[src/rtl/core_sequencer_if.sv]
// rtl/core_sequencer_if.sv - instruction/data memory handshake bundle for core_sequencer
interface core_sequencer_if;
  logic imem_req;
  logic imem_ready;
  logic dmem_req;
  logic dmem_we;
  logic dmem_ready;

  // Sequencer side: issues requests, observes ready
  modport master (
    output imem_req,
    output dmem_req,
    output dmem_we,
    input  imem_ready,
    input  dmem_ready
  );

  // Memory side: observes requests, returns ready
  modport slave (
    input  imem_req,
    input  dmem_req,
    input  dmem_we,
    output imem_ready,
    output dmem_ready
  );
endinterface

[src/rtl/core_sequencer.sv]
// rtl/core_sequencer.sv - multi-cycle RV32 control sequencer (fetch/decode/execute/mem/wb/halt)
module core_sequencer #(
  parameter logic [31:0] RESET_PC = 32'h0000_0000,
  parameter int          CNT_W    = 32
) (
  input  logic                 clk,
  input  logic                 rst_n,
  input  logic                 isALUreg,
  input  logic                 isALUimm,
  input  logic                 isBranch,
  input  logic                 isJAL,
  input  logic                 isJALR,
  input  logic                 isLUI,
  input  logic                 isAUIPC,
  input  logic                 isLoad,
  input  logic                 isStore,
  input  logic                 isSYSTEM,
  input  logic                 takeBranch,
  core_sequencer_if.master     mem,
  output logic                 irWrite,
  output logic                 pcWrite,
  output logic [1:0]           pcSel,
  output logic                 regWriteEn,
  output logic                 halted,
  output logic [CNT_W-1:0]     retired
);

  typedef enum logic [2:0] {
    S_FETCH   = 3'd0,
    S_DECODE  = 3'd1,
    S_EXECUTE = 3'd2,
    S_MEM     = 3'd3,
    S_WB      = 3'd4,
    S_HALT    = 3'd5
  } state_t;

  state_t             r_state;
  state_t             w_next;
  logic               r_take;
  logic [CNT_W-1:0]   r_retired;

  logic               w_imem_req;
  logic               w_ir_write;
  logic               w_dmem_req;
  logic               w_dmem_we;
  logic               w_pc_write;
  logic [1:0]         w_pc_sel;
  logic               w_reg_write;
  logic               w_halted;
  logic               w_any_class;
  logic               w_writes_rd;
  logic               w_is_mem;

  // The PC register lives in the datapath; the reset vector is carried here
  // so the whole core is configured from one place.
  logic               w_unused_reset_pc;
  assign w_unused_reset_pc = ^RESET_PC;

  assign w_any_class = isALUreg | isALUimm | isBranch | isJAL | isJALR |
                       isLUI | isAUIPC | isLoad | isStore | isSYSTEM;
  assign w_writes_rd = isALUreg | isALUimm | isLoad | isLUI | isAUIPC | isJAL | isJALR;
  assign w_is_mem    = isLoad | isStore;

  // State register
  always_ff @(posedge clk or negedge rst_n) begin
    if (!rst_n) begin
      r_state <= S_FETCH;
    end else begin
      r_state <= w_next;
    end
  end

  // Next-state and per-state strobes
  always_comb begin
    w_next      = r_state;
    w_imem_req  = 1'b0;
    w_ir_write  = 1'b0;
    w_dmem_req  = 1'b0;
    w_dmem_we   = 1'b0;
    w_pc_write  = 1'b0;
    w_pc_sel    = 2'd0;
    w_reg_write = 1'b0;
    w_halted    = 1'b0;
    case (r_state)
      S_FETCH: begin
        w_imem_req = 1'b1;
        if (mem.imem_ready) begin
          w_ir_write = 1'b1;
          w_next     = S_DECODE;
        end
      end
      S_DECODE: begin
        if (isSYSTEM || !w_any_class) begin
          w_next = S_HALT;
        end else begin
          w_next = S_EXECUTE;
        end
      end
      S_EXECUTE: begin
        w_next = w_is_mem ? S_MEM : S_WB;
      end
      S_MEM: begin
        w_dmem_req = 1'b1;
        w_dmem_we  = isStore;
        if (mem.dmem_ready) begin
          w_next = S_WB;
        end
      end
      S_WB: begin
        w_pc_write  = 1'b1;
        w_reg_write = w_writes_rd;
        if (isJALR) begin
          w_pc_sel = 2'd2;
        end else if (isJAL || (isBranch && r_take)) begin
          w_pc_sel = 2'd1;
        end
        w_next = S_FETCH;
      end
      S_HALT: begin
        w_halted = 1'b1;
      end
      default: begin
        w_next = S_FETCH;
      end
    endcase
  end

  // Branch condition is only meaningful while executing; hold it for WB
  always_ff @(posedge clk or negedge rst_n) begin
    if (!rst_n) begin
      r_take <= 1'b0;
    end else if (r_state == S_EXECUTE) begin
      r_take <= takeBranch;
    end
  end

  // Retired-instruction counter, free-running wrap
  always_ff @(posedge clk or negedge rst_n) begin
    if (!rst_n) begin
      r_retired <= '0;
    end else if (r_state == S_WB) begin
      r_retired <= r_retired + {{(CNT_W-1){1'b0}}, 1'b1};
    end
  end

  // Reset lands in FETCH, so fetch outputs are masked while reset is held
  assign mem.imem_req = w_imem_req & rst_n;
  assign irWrite      = w_ir_write & rst_n;
  assign mem.dmem_req = w_dmem_req;
  assign mem.dmem_we  = w_dmem_we;
  assign pcWrite      = w_pc_write;
  assign pcSel        = w_pc_sel;
  assign regWriteEn   = w_reg_write;
  assign halted       = w_halted;
  assign retired      = r_retired;

endmodule

[src/flat_wrapper.sv]
// flat-port wrapper written by rule: the top's interface ports become plain ports
module core_sequencer_flat 
#(
  parameter logic [31:0] RESET_PC = 32'h0000_0000,
  parameter int          CNT_W    = 32
)
  (clk, rst_n, isALUreg, isALUimm, isBranch, isJAL, isJALR, isLUI, isAUIPC, isLoad, isStore, isSYSTEM, takeBranch, irWrite, pcWrite, pcSel, regWriteEn, halted, retired, mem_imem_req, mem_dmem_req, mem_dmem_we, mem_imem_ready, mem_dmem_ready);
  core_sequencer_if mem_i ();
  input  logic clk;
  input  logic rst_n;
  input  logic isALUreg;
  input  logic isALUimm;
  input  logic isBranch;
  input  logic isJAL;
  input  logic isJALR;
  input  logic isLUI;
  input  logic isAUIPC;
  input  logic isLoad;
  input  logic isStore;
  input  logic isSYSTEM;
  input  logic takeBranch;
  output logic irWrite;
  output logic pcWrite;
  output logic [1:0] pcSel;
  output logic regWriteEn;
  output logic halted;
  output logic [CNT_W-1:0] retired;
  output wire logic [$bits(mem_i.imem_req)-1:0] mem_imem_req;
  output wire logic [$bits(mem_i.dmem_req)-1:0] mem_dmem_req;
  output wire logic [$bits(mem_i.dmem_we)-1:0] mem_dmem_we;
  input wire logic [$bits(mem_i.imem_ready)-1:0] mem_imem_ready;
  input wire logic [$bits(mem_i.dmem_ready)-1:0] mem_dmem_ready;
  assign mem_imem_req = mem_i.imem_req;
  assign mem_dmem_req = mem_i.dmem_req;
  assign mem_dmem_we = mem_i.dmem_we;
  assign mem_i.imem_ready = mem_imem_ready;
  assign mem_i.dmem_ready = mem_dmem_ready;
  core_sequencer #(.RESET_PC(RESET_PC), .CNT_W(CNT_W)) u_core (.clk(clk), .rst_n(rst_n), .isALUreg(isALUreg), .isALUimm(isALUimm), .isBranch(isBranch), .isJAL(isJAL), .isJALR(isJALR), .isLUI(isLUI), .isAUIPC(isAUIPC), .isLoad(isLoad), .isStore(isStore), .isSYSTEM(isSYSTEM), .takeBranch(takeBranch), .mem(mem_i), .irWrite(irWrite), .pcWrite(pcWrite), .pcSel(pcSel), .regWriteEn(regWriteEn), .halted(halted), .retired(retired));
endmodule
[config.mk]
export PLATFORM = ihp-sg13g2
export DESIGN_NAME = core_sequencer_flat
export DESIGN_NICKNAME = d
export VERILOG_FILES = /design/src/rtl/core_sequencer_if.sv /design/src/rtl/core_sequencer.sv /design/src/flat_wrapper.sv
export SDC_FILE = /design/constraint.sdc
export NUM_CORES = 1
export LEC_CHECK = 0
export ABC_CLOCK_PERIOD_IN_PS = 1600
export BUFFER_PORTS_ARGS = -buffer_cell sg13g2_buf_2
export CAP_MARGIN = 20
export CELL_PAD_IN_SITES_DETAIL_PLACEMENT = 0
export CELL_PAD_IN_SITES_GLOBAL_PLACEMENT = 1
export CORE_MARGIN = 24
export CORE_UTILIZATION = 41
export CTS_CLUSTER_DIAMETER = 30
export DETAILED_ROUTE_END_ITERATION = 16
export PLACE_DENSITY = 0.8
export SETUP_SLACK_MARGIN = 0.5
export SLEW_MARGIN = 10
export SYNTH_ARGS = -nofsm -noshare
export SYNTH_HDL_FRONTEND = slang
export SYNTH_SLANG_ARGS = --single-unit
[constraint.sdc]
create_clock -name clk -period 1.6 [get_ports clk]
set_input_delay 0.48 -clock clk [delete_from_list [all_inputs] [get_ports clk]]
set_output_delay 0.48 -clock clk [all_outputs]
set_load 0.01 [all_outputs]
==> results.md, run 1 <==
- Metal3 Track Usage GR: under 10%
- Element type at the critical path end: flop
- First-pass detailed-route iteration total: 4
- Yosys top cell by area: dfrbpq_1
- Detailed-route vias per instance: ~5.2
- Clock Tree Buf Depth: 2
- TritonCTS clock tree: done
- Hold Path Origin: u_core.retired[31]
- Wire length per cell after detailed routing: ~24 µm
- Reg2reg setup slack: between 150 and 200 ps
- Max Cap Viol: 0
- Global router's overall resource usage: 5.00%
- Total die area: ~18,000 µm²
- Net Sw Power: ~0.00055 W
- Level count of the clock H-tree: 3
- Combinational share of power: 23.1%
- Max Clk Rate: 0.697 GHz
- Post-CTS Hold Buffers: 0
- Cell depth of the worst hold path: 1
- Design Power: approximately 0.0025 W
- Number of port buffers: 55
- Number of vias in the routed layout: ~1,400
- Part of the power in the clock network: between 10% and 20%
- CTS buffer count: 9
- Maximum vdd drop: 0.0100 V
- Clock-pin slew on the worst setup and hold paths: roughly 40 ps
- Cell variety after synth: 22
- First-iteration detailed-routing DRC count: 70
- Pin count of the biggest net entering global routing: 9
- Peak-usage layer in the global routing report: Metal2
- Cell depth of the worst flop-to-flop path: 14
- Number of clock sinks: 36
- Max-Slew Margin vs Limit: between 80% and 90%
- CP Class: reg -> reg
- Final setup slack of the worst path: between 150 and 200 ps
- Crit path launch type: flop
- Pint: 0.00196 W
- First-pass GRT wire length: a little under 10,000 µm
- Via count of the first global-routing pass: about 1,500
- Reg power frac: roughly three fifths
- Number of instances in the synthesized netlist: 159
- Syn avg cell area: ~19 µm²
- Routed wire length: between 6000 and 7000 µm
- Clock latency of the later-clocked register in the worst-skew pair: approximately 220 ps
- Unrepaired setup endpoints after global routing: true
- Metal4 demand-to-capacity share in global routing: 0%
- Share of the yosys chip area belonging to registers: between 50% and 60%
- Number of instances in the placed design: roughly 220
- Count of pins over their slew limit: 0
- Area growth syn-to-layout: 42.5%
- Die extent in y: roughly 130 µm
- Tightest Pin Transition: ~340 ps
- Result of the run: completed
- Number of nets in the layout: 286
- Final setup TNS: 0 ps
- Portion of synthesized cell area occupied by the leading cell type: approximately 57%
- Initial core utilization: 42.8%
- Pwr/cell area: between 500 and 600 nW/µm²
- Global placer's final weighted congestion: around 0.52
- Biggest fanout along the worst timing path: 4
- Required time of the critical path: between 1500 and 2000 ps
- Metal2 Resource Use GR: 13.0%
- Clock Skews: ~8.1 ps
- Hold Fails Final Rpt: 0
- Cell Rows: 22
- Final worst path period share: between 80% and 90%
- Number of antenna violations at the first check in global routing: 0
- Yosys warning total: 1
- Post-route ant nets: 0
- Synthesis-stage register bit count: 36
- Number of antenna repair diodes: 0
- Core box area: approximately 7200 µm²
- Arrival time at the worst endpoint: ~1500 ps
- Finished Layout Cells: 276
- Static leakage: a little over 200 nW
- Switching portion of total power: a little over a fifth
- FF-to-FF End: u_core.retired[0]
- Clock tree root buffer cell: buf_4
- I/O pin cnt: 56
- Post-Syn Area: roughly 3100 µm²
- Synthesized Nets: ~170
- Detailed-route DRC error count: 0
- Beginning of the worst register-to-register path: u_core.r_state[2]
- Min-Delay Endpoint: u_core.retired[31]
- Total overflow reported by the global router: 0
- Top area cells in the synthesized netlist: dfrbpq_1 57%, xnor2_1 11%, nand3_1 5.3%
- Pre-CTS setup slack: approximately 190 ps
- Die extent in x: 135 µm
- Pins over their fanout limit: 0
- Post-layout minimum cycle time: 1430 ps
- Number of failing setup endpoints in the final timing report: 0
- Core occupancy in the finished layout: approximately three fifths
- Fraction of final layout cells with drive strength greater than 1: between 40% and 50%
- Tap cell instance count: 0
- Worst hold path class: reg -> reg
- HPWL reported at the end of detailed placement: about 4600 µm
## cell families (layout without fill, tap and decap cells)
kind of cell	after synthesis	in the layout	share of synthesized area [%]
flops	36	36	57.3
simple gates	79	79	24.0
mux	1	1	0.590
compound gates	3	3	0.942
xor+xnor	32	32	15.1
buf+inv	8	125	2.06
## placed cells by master, fill, tap and decap left out, types with 5 or more instances in the layout
cell      Yosys  final
buf_2         0     63
buf_1         1     35
xnor2_1      24     24
dfrbpq_1     36     20
nand3_1      18     18
dfrbpq_2      0     16
nand4_1      10     10
buf_4         0     10
inv_1         6      8
xor2_1        8      8
nor3_2        0      7
nand2_1      13      7
and2_1        8      6
nand2_2       0      6
buf_8         1      5
## how the worst max path moves through the flow
stage | cells after the start | start | to | slack [ps]
after detailed placement | 5 | isALUreg | regWriteEn | 190
after CTS | 5 | isAUIPC | regWriteEn | 210
after global routing | 14 | u_core.r_state[2] | u_core.retired[0] | 120
final | 14 | u_core.r_state[2] | u_core.retired[0] | 170
after global placement | 5 | isALUreg | regWriteEn | 200
after floorplan | 3 | isALUreg | regWriteEn | 350
## timing repair
action,in CTS,in global routing
endpoints found under the setup margin,39,62
setup buffers,31,8
pin swaps,12,12
resized for setup,27,27
gates cloned,0,0
## metal layers
layer   wire length [µm]  share of wire, %  up-vias
Metal5                 0                 0        -
Metal4                77               1.2        0
Metal3              2650                40       13
Metal2              3870                59      633
Metal1                 -                 -      801
## power groups by stage
stage               sequential [W]  clock, W  combinational (W)
floorplan                  0.00147         0           0.000212
global placement           0.00148         0           0.000354
detailed placement         0.00148         0           0.000355
CTS                        0.00147  0.000461           0.000487
global route               0.00149  0.000503           0.000631
finish                     0.00148  0.000450           0.000578
## cell type report
class | count | area, µm²
clock buffers | 12 | 152
multi-input cells | 115 | 1350
fillers | 397 | 2800
inverters | 6 | 36.3
clock inverters | 4 | 21.8
repair buffers | 103 | 1030
flip-flops and latches | 36 | 1790
## sequential cells by signal, indices dropped and copies added (netlist names)
name / flops
u_core.r_take: 1
u_core.retired: 32
u_core.r_state: 3
## cell usage after synthesis, drive strengths merged
| cell | instances |
|---|---|
| dfrbpq | 36 |
| and2 | 8 |
| nor2b | 2 |
| or2 | 1 |
| xor2 | 8 |
| a21oi | 2 |
| nand2b | 3 |
| buf | 2 |
| nand3 | 18 |
| a22oi | 1 |
| nor2 | 7 |
| nand4 | 10 |
| nand2 | 13 |
| mux2 | 1 |
| inv | 6 |
| and4 | 2 |
| xnor2 | 24 |
| nor4 | 2 |
| nor3 | 11 |
| and3 | 2 |
## stage by stage
stage | cell area [µm²] | hold WS [ps]
6_report | 4380 | 274
5_1_grt | 4380 | 294
4_1_cts | 4210 | 288
3_5_place_dp | 3660 | 272
3_3_place_gp | 3660 | 265
2_1_floorplan | 3140 | 260
## worst max-delay path, stage by stage, from the launching register on
cell      delay (ps)
dfrbpq_2         190
nor2b_2          130
and2_2           160
buf_8             90
buf_1             60
buf_1             60
buf_1             60
buf_1             70
buf_1             80
buf_1             70
buf_1             60
buf_1             60
buf_1             70
buf_1             80
xor2_1            90
Power figures use the tool's default switching activity.
==> inputs of run 2 (changes only) <==
--- a/config.mk
+++ b/config.mk
@@ -5,16 +5,18 @@
 export SDC_FILE = /design/constraint.sdc
 export NUM_CORES = 1
 export LEC_CHECK = 0
-export ABC_CLOCK_PERIOD_IN_PS = 1600
+export ABC_AREA = 1
+export ABC_CLOCK_PERIOD_IN_PS = 1800
 export BUFFER_PORTS_ARGS = -buffer_cell sg13g2_buf_2
 export CAP_MARGIN = 20
 export CELL_PAD_IN_SITES_DETAIL_PLACEMENT = 0
 export CELL_PAD_IN_SITES_GLOBAL_PLACEMENT = 1
 export CORE_MARGIN = 24
-export CORE_UTILIZATION = 41
+export CORE_UTILIZATION = 44
 export CTS_CLUSTER_DIAMETER = 30
 export DETAILED_ROUTE_END_ITERATION = 16
-export PLACE_DENSITY = 0.8
+export GPL_TIMING_DRIVEN = 0
+export PLACE_DENSITY = 0.85
 export SETUP_SLACK_MARGIN = 0.5
 export SLEW_MARGIN = 10
 export SYNTH_ARGS = -nofsm -noshare
==> constraint.sdc (replaced) <==
create_clock -name clk -period 1.8 [get_ports clk]
set_input_delay 0.54 -clock clk [delete_from_list [all_inputs] [get_ports clk]]
set_output_delay 0.54 -clock clk [all_outputs]
set_load 0.01 [all_outputs]
==> run 2 against run 1 <==
- routed wire length rose by 25%
- critical path depth fell by 8
- non-clock buffer count rose by 56
- clock power fell by 11%
- worst setup slack improved by 52 ps
- largest power group unchanged
==> results.md, run 2 <==
- Cell Rows: 21
- Dominant combinational cell family by area after synthesis: simple AND/OR/NAND/NOR gates
- Most instantiated cells after synthesis: 36 x dfrbpq_1, 23 x nand2_1, 20 x inv_1
- Flip-flop count of the largest register after layout: 32
- Final setup TNS: 0 ps
- Yosys top cell by area: dfrbpq_1
- Share of the yosys chip area belonging to registers: 55.2%
- Pin count of the biggest net entering global routing: 9
- Top area cells in the synthesized netlist: dfrbpq_1 55%, xnor2_1 8.2%, nand2_1 5.2%
- Final worst path period share: between 80 and 90%
- Core box area: just under 7000 µm²
- TritonCTS clock tree: done
- Unrepaired setup endpoints after global routing: true
- Number of vias in the routed layout: around 1,800
- Clock Tree Buf Depth: 2
- Number of failing setup endpoints in the final timing report: 0
- Portion of synthesized cell area occupied by the leading cell type: 55.2%
- Count of pins over their slew limit: 0
- Result of the run: completed
- Hold Fails Final Rpt: 0
- Global router's overall resource usage: under 10%
- Die extent in x: approximately 130 µm
- Static leakage: between 100 and 150 nW
- Max Cap Viol: 0
- Global placer's final weighted congestion: approximately 0.54
- Max Clk Rate: between 0.6 and 0.7 GHz
- Main flop type after synthesis: dfrbpq_1
- Core occupancy in the finished layout: between 70 and 80%
- Yosys warning total: 1
- Number of clock sinks: 36
- Number of port buffers: 55
- Detailed-route vias per instance: around 5.0
- Number of instances in the synthesized netlist: around 190
- Metal3 WL post-DR: roughly 3400 µm
- Element type at the critical path end: primary output
- Fraction of final layout cells with drive strength greater than 1: 39.6%
- CP Class: in -> out
- Maximum vdd drop: about 0.0039 V
- Initial core utilization: about 47%
- Final worst hold slack: roughly 280 ps
- Leading cell type in the layout, fill and taps excluded: buf_1
- Level count of the clock H-tree: 3
- Clock latency of the later-clocked register in the worst-skew pair: 230 ps
- Total overflow reported by the global router: 0
- I/O pin cnt: between 50 and 60
- Syn avg cell area: around 17 µm²
- Clock-pin slew on the worst setup and hold paths: 40 ps
- Share of the synthesized netlist area taken by xor and xnor gates: about an eighth
- Design Power: roughly 0.0024 W
- Required time of the critical path: 1260 ps
- Arrival time at the worst endpoint: 1040 ps
- Synthesized Nets: ~200
- Most frequent cells in the layout: 81 x buf_1, 68 x buf_2, 21 x inv_1, 21 x dfrbpq_1, 18 x xnor2_1
- Biggest fanout along the worst timing path: 2
- Post-Syn Area: between 3000 and 4000 µm²
- Compound-cell area share of the yosys netlist: under 10%
- Post-route ant nets: 0
- Number of antenna violations at the first check in global routing: 0
- Uppermost metal layer occupied by signal nets: Metal4
- Metal4 routed WL: 179 µm
- HPWL reported at the end of detailed placement: 4790 µm
- Via count of the first global-routing pass: roughly 1,800
- Tap cell instance count: 0
- Clock tree root buffer cell: buf_4
- Number of antenna repair diodes: 0
- Pwr/cell area: ~460 nW/µm²
- First-pass detailed-route iteration total: 4
- Metal2 Wirelength: approximately 4600 µm
- Worst hold path class: reg -> reg
- Detailed-route DRC error count: 0
- Total of fill cells in the finished design: 289
- Wire length per cell after detailed routing: between 20 and 25 µm
- Die extent in y: approximately 130 µm
- Post-layout minimum cycle time: around 1600 ps
- Area growth syn-to-layout: 62.0%
- First-pass GRT wire length: between 10,000 and 15,000 µm
- Reg2reg setup slack: between 200 and 300 ps
- Most common cell in the netlist: dfrbpq_1
- Max-Slew Margin vs Limit: roughly 90%
- Routed wire length: about 8000 µm
- Multiplexer area fraction after synthesis: less than 1%
- Clock Skews: roughly 7.2 ps
- Synthesis-stage register bit count: 36
- Total die area: 17,700 µm²
- Finished Layout Cells: 361
- Crit path launch type: primary input
- Simple logic cell fraction of the synthesized area: between 20% and 30%
- Tightest Pin Transition: 229 ps
- Cell variety after synth: 25
- Number of nets in the layout: roughly 370
- Number of instances in the placed design: ~250
- First-iteration detailed-routing DRC count: 112
- Pins over their fanout limit: 0
- CTS buffer count: 9
run 2: cell types whose count changed in the layout (fill, tap and decap cells not counted), sizes merged, moves of 10 or more:
| cell | delta |
|---|---|
| nand2 | +14 |
| inv | +16 |
| nand3 | -10 |
| nor2 | +12 |
| nor2b | +10 |
| buf | +56 |
run 2: routing by layer:
layer / vias to the layer above / track usage (%)
Metal5: - / 0
Metal4: 0 / 0.0780
Metal1: 975 / -
Metal3: 32 / 9.37
Metal2: 809 / 15.1
run 2: final timing paths:
path                                          from            endpoint  cells after the start
worst max register to register   u_core.r_state[0]   u_core.retired[2]                     15
worst min-delay path            u_core.retired[31]  u_core.retired[31]                      1
max in group asynchronous                    rst_n  u_core.retired[19]                      5
worst max-delay path                      isALUreg          regWriteEn                      6
min in group asynchronous                    rst_n  u_core.retired[30]                      3
worst min register to register  u_core.retired[31]  u_core.retired[31]                      1
run 2: metrics by stage:
step                      instance area [µm²]  setup slack [ps]
after floorplan                          3230               367
after global placement                   3720             -42.7
after detailed placement                 3780             -67.0
after CTS                                4810               294
after global routing                     5180               140
final                                    5180               218
run 2: cell type report:
| cell class | count | area (µm²) | area share, % |
|---|---|---|---|
| clock inverter | 4 | 21.8 | 0.421 |
| timing repair buffer | 159 | 1640 | 31.7 |
| sequential | 36 | 1790 | 34.6 |
| clock buffer | 12 | 152 | 2.94 |
| inverter | 22 | 163 | 3.15 |
| multi-input combinational | 128 | 1410 | 27.2 |
run 2: logic make-up (layout without fill, tap and decap cells):
| family | Yosys count | after routing |
|---|---|---|
| simple gates | 90 | 90 |
| flops | 36 | 36 |
| xor+xnor | 26 | 26 |
| buf+inv | 22 | 197 |
| compound gates | 11 | 11 |
| mux | 1 | 1 |
run 2: worst max-delay path, stage by stage:
cell and delay (ps):
buf_16 60, nor4_2 130, and2_2 130, buf_1 80, nor2_2 30, buf_2 80
run 2: timing repair:
| item | CTS | global route |
|---|---|---|
| gates cloned | 0 | 0 |
| pin swaps | 16 | 13 |
| gates resized for setup | 44 | 36 |
| hold buffers | 0 | 0 |
| setup endpoints to repair | 25 | 34 |
| setup buffers | 74 | 23 |
run 2: report_power, final:
part           total, W  internal (W)  switching (W)
clock network  0.000402      0.000208       0.000194
logic          0.000692      0.000389       0.000303
registers       0.00130       0.00123      0.0000643
==> inputs of run 3 (changes only) <==
--- a/config.mk
+++ b/config.mk
@@ -5,7 +5,6 @@
 export SDC_FILE = /design/constraint.sdc
 export NUM_CORES = 1
 export LEC_CHECK = 0
-export ABC_AREA = 1
 export ABC_CLOCK_PERIOD_IN_PS = 1800
 export BUFFER_PORTS_ARGS = -buffer_cell sg13g2_buf_2
 export CAP_MARGIN = 20
==> run 3 against run 2 <==
- non-clock buffer count fell by 42
- routed wire length down 16%
- final cell count is 20% lower
- sequential power about the same
- clock skew shrank 5.2 ps
- sequential share of layout area up 4.4 points
- utilization fell by 8.3 points
- maximum frequency decreased by 1.7%
- cell area shrank 12%
- die area is 2.4% lower
- first-iteration DRC count fell by 23%
- critical path type unchanged
- largest power group unchanged
==> results.md, run 3 (synthesis gave the netlist of run 1 again) <==
- Most frequent cells in the layout: 66 x buf_2, 40 x buf_1, 32 x dfrbpq_1
- Tap cell instance count: 0
- Arrival time at the worst endpoint: around 1100 ps
- Element type at the critical path end: primary output
- Global placer's final weighted congestion: approximately 0.54
- Area growth syn-to-layout: 47.4%
- Max Clk Rate: 0.622 GHz
- Number of antenna repair diodes: 0
- Cell-by-cell listing of the critical path: buf_16 > nor4_2 > buf_1 > nand2_1 > and2_1 > buf_2
- TritonCTS clock tree: done
- Core box area: around 6600 µm²
- Final worst path period share: between 80% and 90%
- Post-CTS Hold Buffers: 0
- Die extent in y: about 130 µm
- Fraction of final layout cells with drive strength greater than 1: between 30% and 40%
- Unrepaired setup endpoints after global routing: true
- Design Power: between 0.002 and 0.0025 W
- Initial core utilization: 46.4%
- Total of fill cells in the finished design: 298
- Count of pins over their slew limit: 0
- Global router's overall resource usage: approximately 5.5%
- Worst hold path class: reg -> reg
- Clock tree root buffer cell: buf_4
- Max Cap Viol: 0
- First-iteration detailed-routing DRC count: 86
- Number of failing setup endpoints in the final timing report: 0
- Final setup slack of the worst path: about 190 ps
- Hold Fails Final Rpt: 0
- Pre-CTS setup slack: -54.0 ps
- Max-Slew Margin vs Limit: between 80 and 90%
- Pins over their fanout limit: 0
- Number of nets in the layout: 300
- CTS buffer count: 9
- Number of clock sinks: 36
- Leading cell type in the layout, fill and taps excluded: buf_2
- Maximum cell stage delay along the critical path: around 160 ps
- Post-route ant nets: 0
- First-pass GRT wire length: approximately 11,000 µm
- Die extent in x: ~130 µm
- Result of the run: completed
- Cell with the largest stage delay on the worst path: nor4_2
- Tightest Pin Transition: about 320 ps
- Cell area reported after detailed placement: 3640 µm²
- Total die area: roughly 17,000 µm²
- Pwr/cell area: about 480 nW/µm²
- Required time of the critical path: approximately 1300 ps
- Clock-pin slew on the worst setup and hold paths: ~40 ps
- Level count of the clock H-tree: 3
- First-pass detailed-route iteration total: 4
- Clock Skews: about 2.0 ps
- Summed area of non-filler cells in the final layout: approximately 4500 µm²
- Number of port buffers: 55
- Clock Tree Buf Depth: 2
- Total overflow reported by the global router: 0
- Detailed-route DRC error count: 0
- Area occupied by multi-input gates: between 1000 and 1500 µm²
- Routed wire length: about 7000 µm
- Maximum vdd drop: about 0.007 V
- HPWL reported at the end of detailed placement: about 4700 µm
- Cell Rows: 21
- Flip-flop count of the largest register after layout: 32
- Detailed-route vias per instance: ~5.4
- Number of antenna violations at the first check in global routing: 0
- Wire length per cell after detailed routing: ~24 µm
- Post-layout minimum cycle time: around 1600 ps
- Via count of the first global-routing pass: approximately 1,600
- Clock latency of the later-clocked register in the worst-skew pair: ~220 ps
- I/O pin cnt: 56
- Pin count of the biggest net entering global routing: 9
- Final worst hold slack: between 200 and 300 ps
- Number of vias in the routed layout: between 1,500 and 2,000
- Crit path launch type: primary input
- CP Class: in -> out
- Flip-flop and latch area: between 1500 and 2000 µm²
- Static leakage: 169 nW
- Biggest fanout along the worst timing path: 2
==> run 3: changes by cell type in the layout (fill, tap and decap cells not counted), sizes merged, moves of 10 or more <==
cell,previous run,this run
nand3,8,18
nor2,19,7
nand2,27,13
buf,171,126
inv,26,10
nor2b,12,2
==> run 3: layer usage <==
layer	wire (µm)	part of all wire, %	global-route usage (%)
Metal2	3750	54	13.8
Metal3	3170	45	8.84
Metal4	46	0.66	0
Metal5	0	0	0
==> run 3: final timing paths <==
path | startpoint | end | slack, ps | cells past startpoint
setup / recovery | isAUIPC | regWriteEn | 190 | 6
hold / removal | u_core.retired[31] | u_core.retired[31] | 270 | 1
setup reg to reg | u_core.r_state[2] | u_core.r_state[0] | 270 | 17
hold reg to reg | u_core.retired[31] | u_core.retired[31] | 270 | 1
max in group asynchronous | rst_n | u_core.retired[10] | 840 | 4
min in group asynchronous | rst_n | u_core.r_state[0] | 820 | 4
==> run 3: metrics by stage <==
| stage | utilization [%] | TNS [ps] | cells |
|---|---|---|---|
| floorplan | - | 0 | 159 |
| global placement | 54.1 | -99.6 | 214 |
| detailed placement | 54.9 | -54.0 | 221 |
| CTS | 64.5 | 0 | 275 |
| global route | 68.4 | 0 | 287 |
| finish | 68.4 | 0 | 287 |
==> run 3: layout make-up <==
class / instances / share of cell area (%)
clock buffer: 9 / 2.88
clock inverter: 4 / 0.480
timing repair buffer: 115 / 26.8
buffer: 2 / 0.720
inverter: 6 / 0.840
multi-input combinational: 115 / 29.2
sequential: 36 / 39.0
==> run 3: timing repair <==
item                       4_1_cts  5_1_grt
setup buffers                   41       12
resized for setup               26       29
pin swaps                       10       16
setup endpoints to repair       29       30
==> run 3: critical path, delay by kind of cell <==
| kind | cells | cell delay, ps |
|---|---|---|
| buffers and inverters | 3 | 250 |
| AND/OR/NAND/NOR | 3 | 290 |
==> run 3: where the power goes <==
group          internal [W]  switching [W]
combinational      0.000292       0.000231
sequential          0.00123      0.0000721
clock              0.000189       0.000177
total               0.00171       0.000481
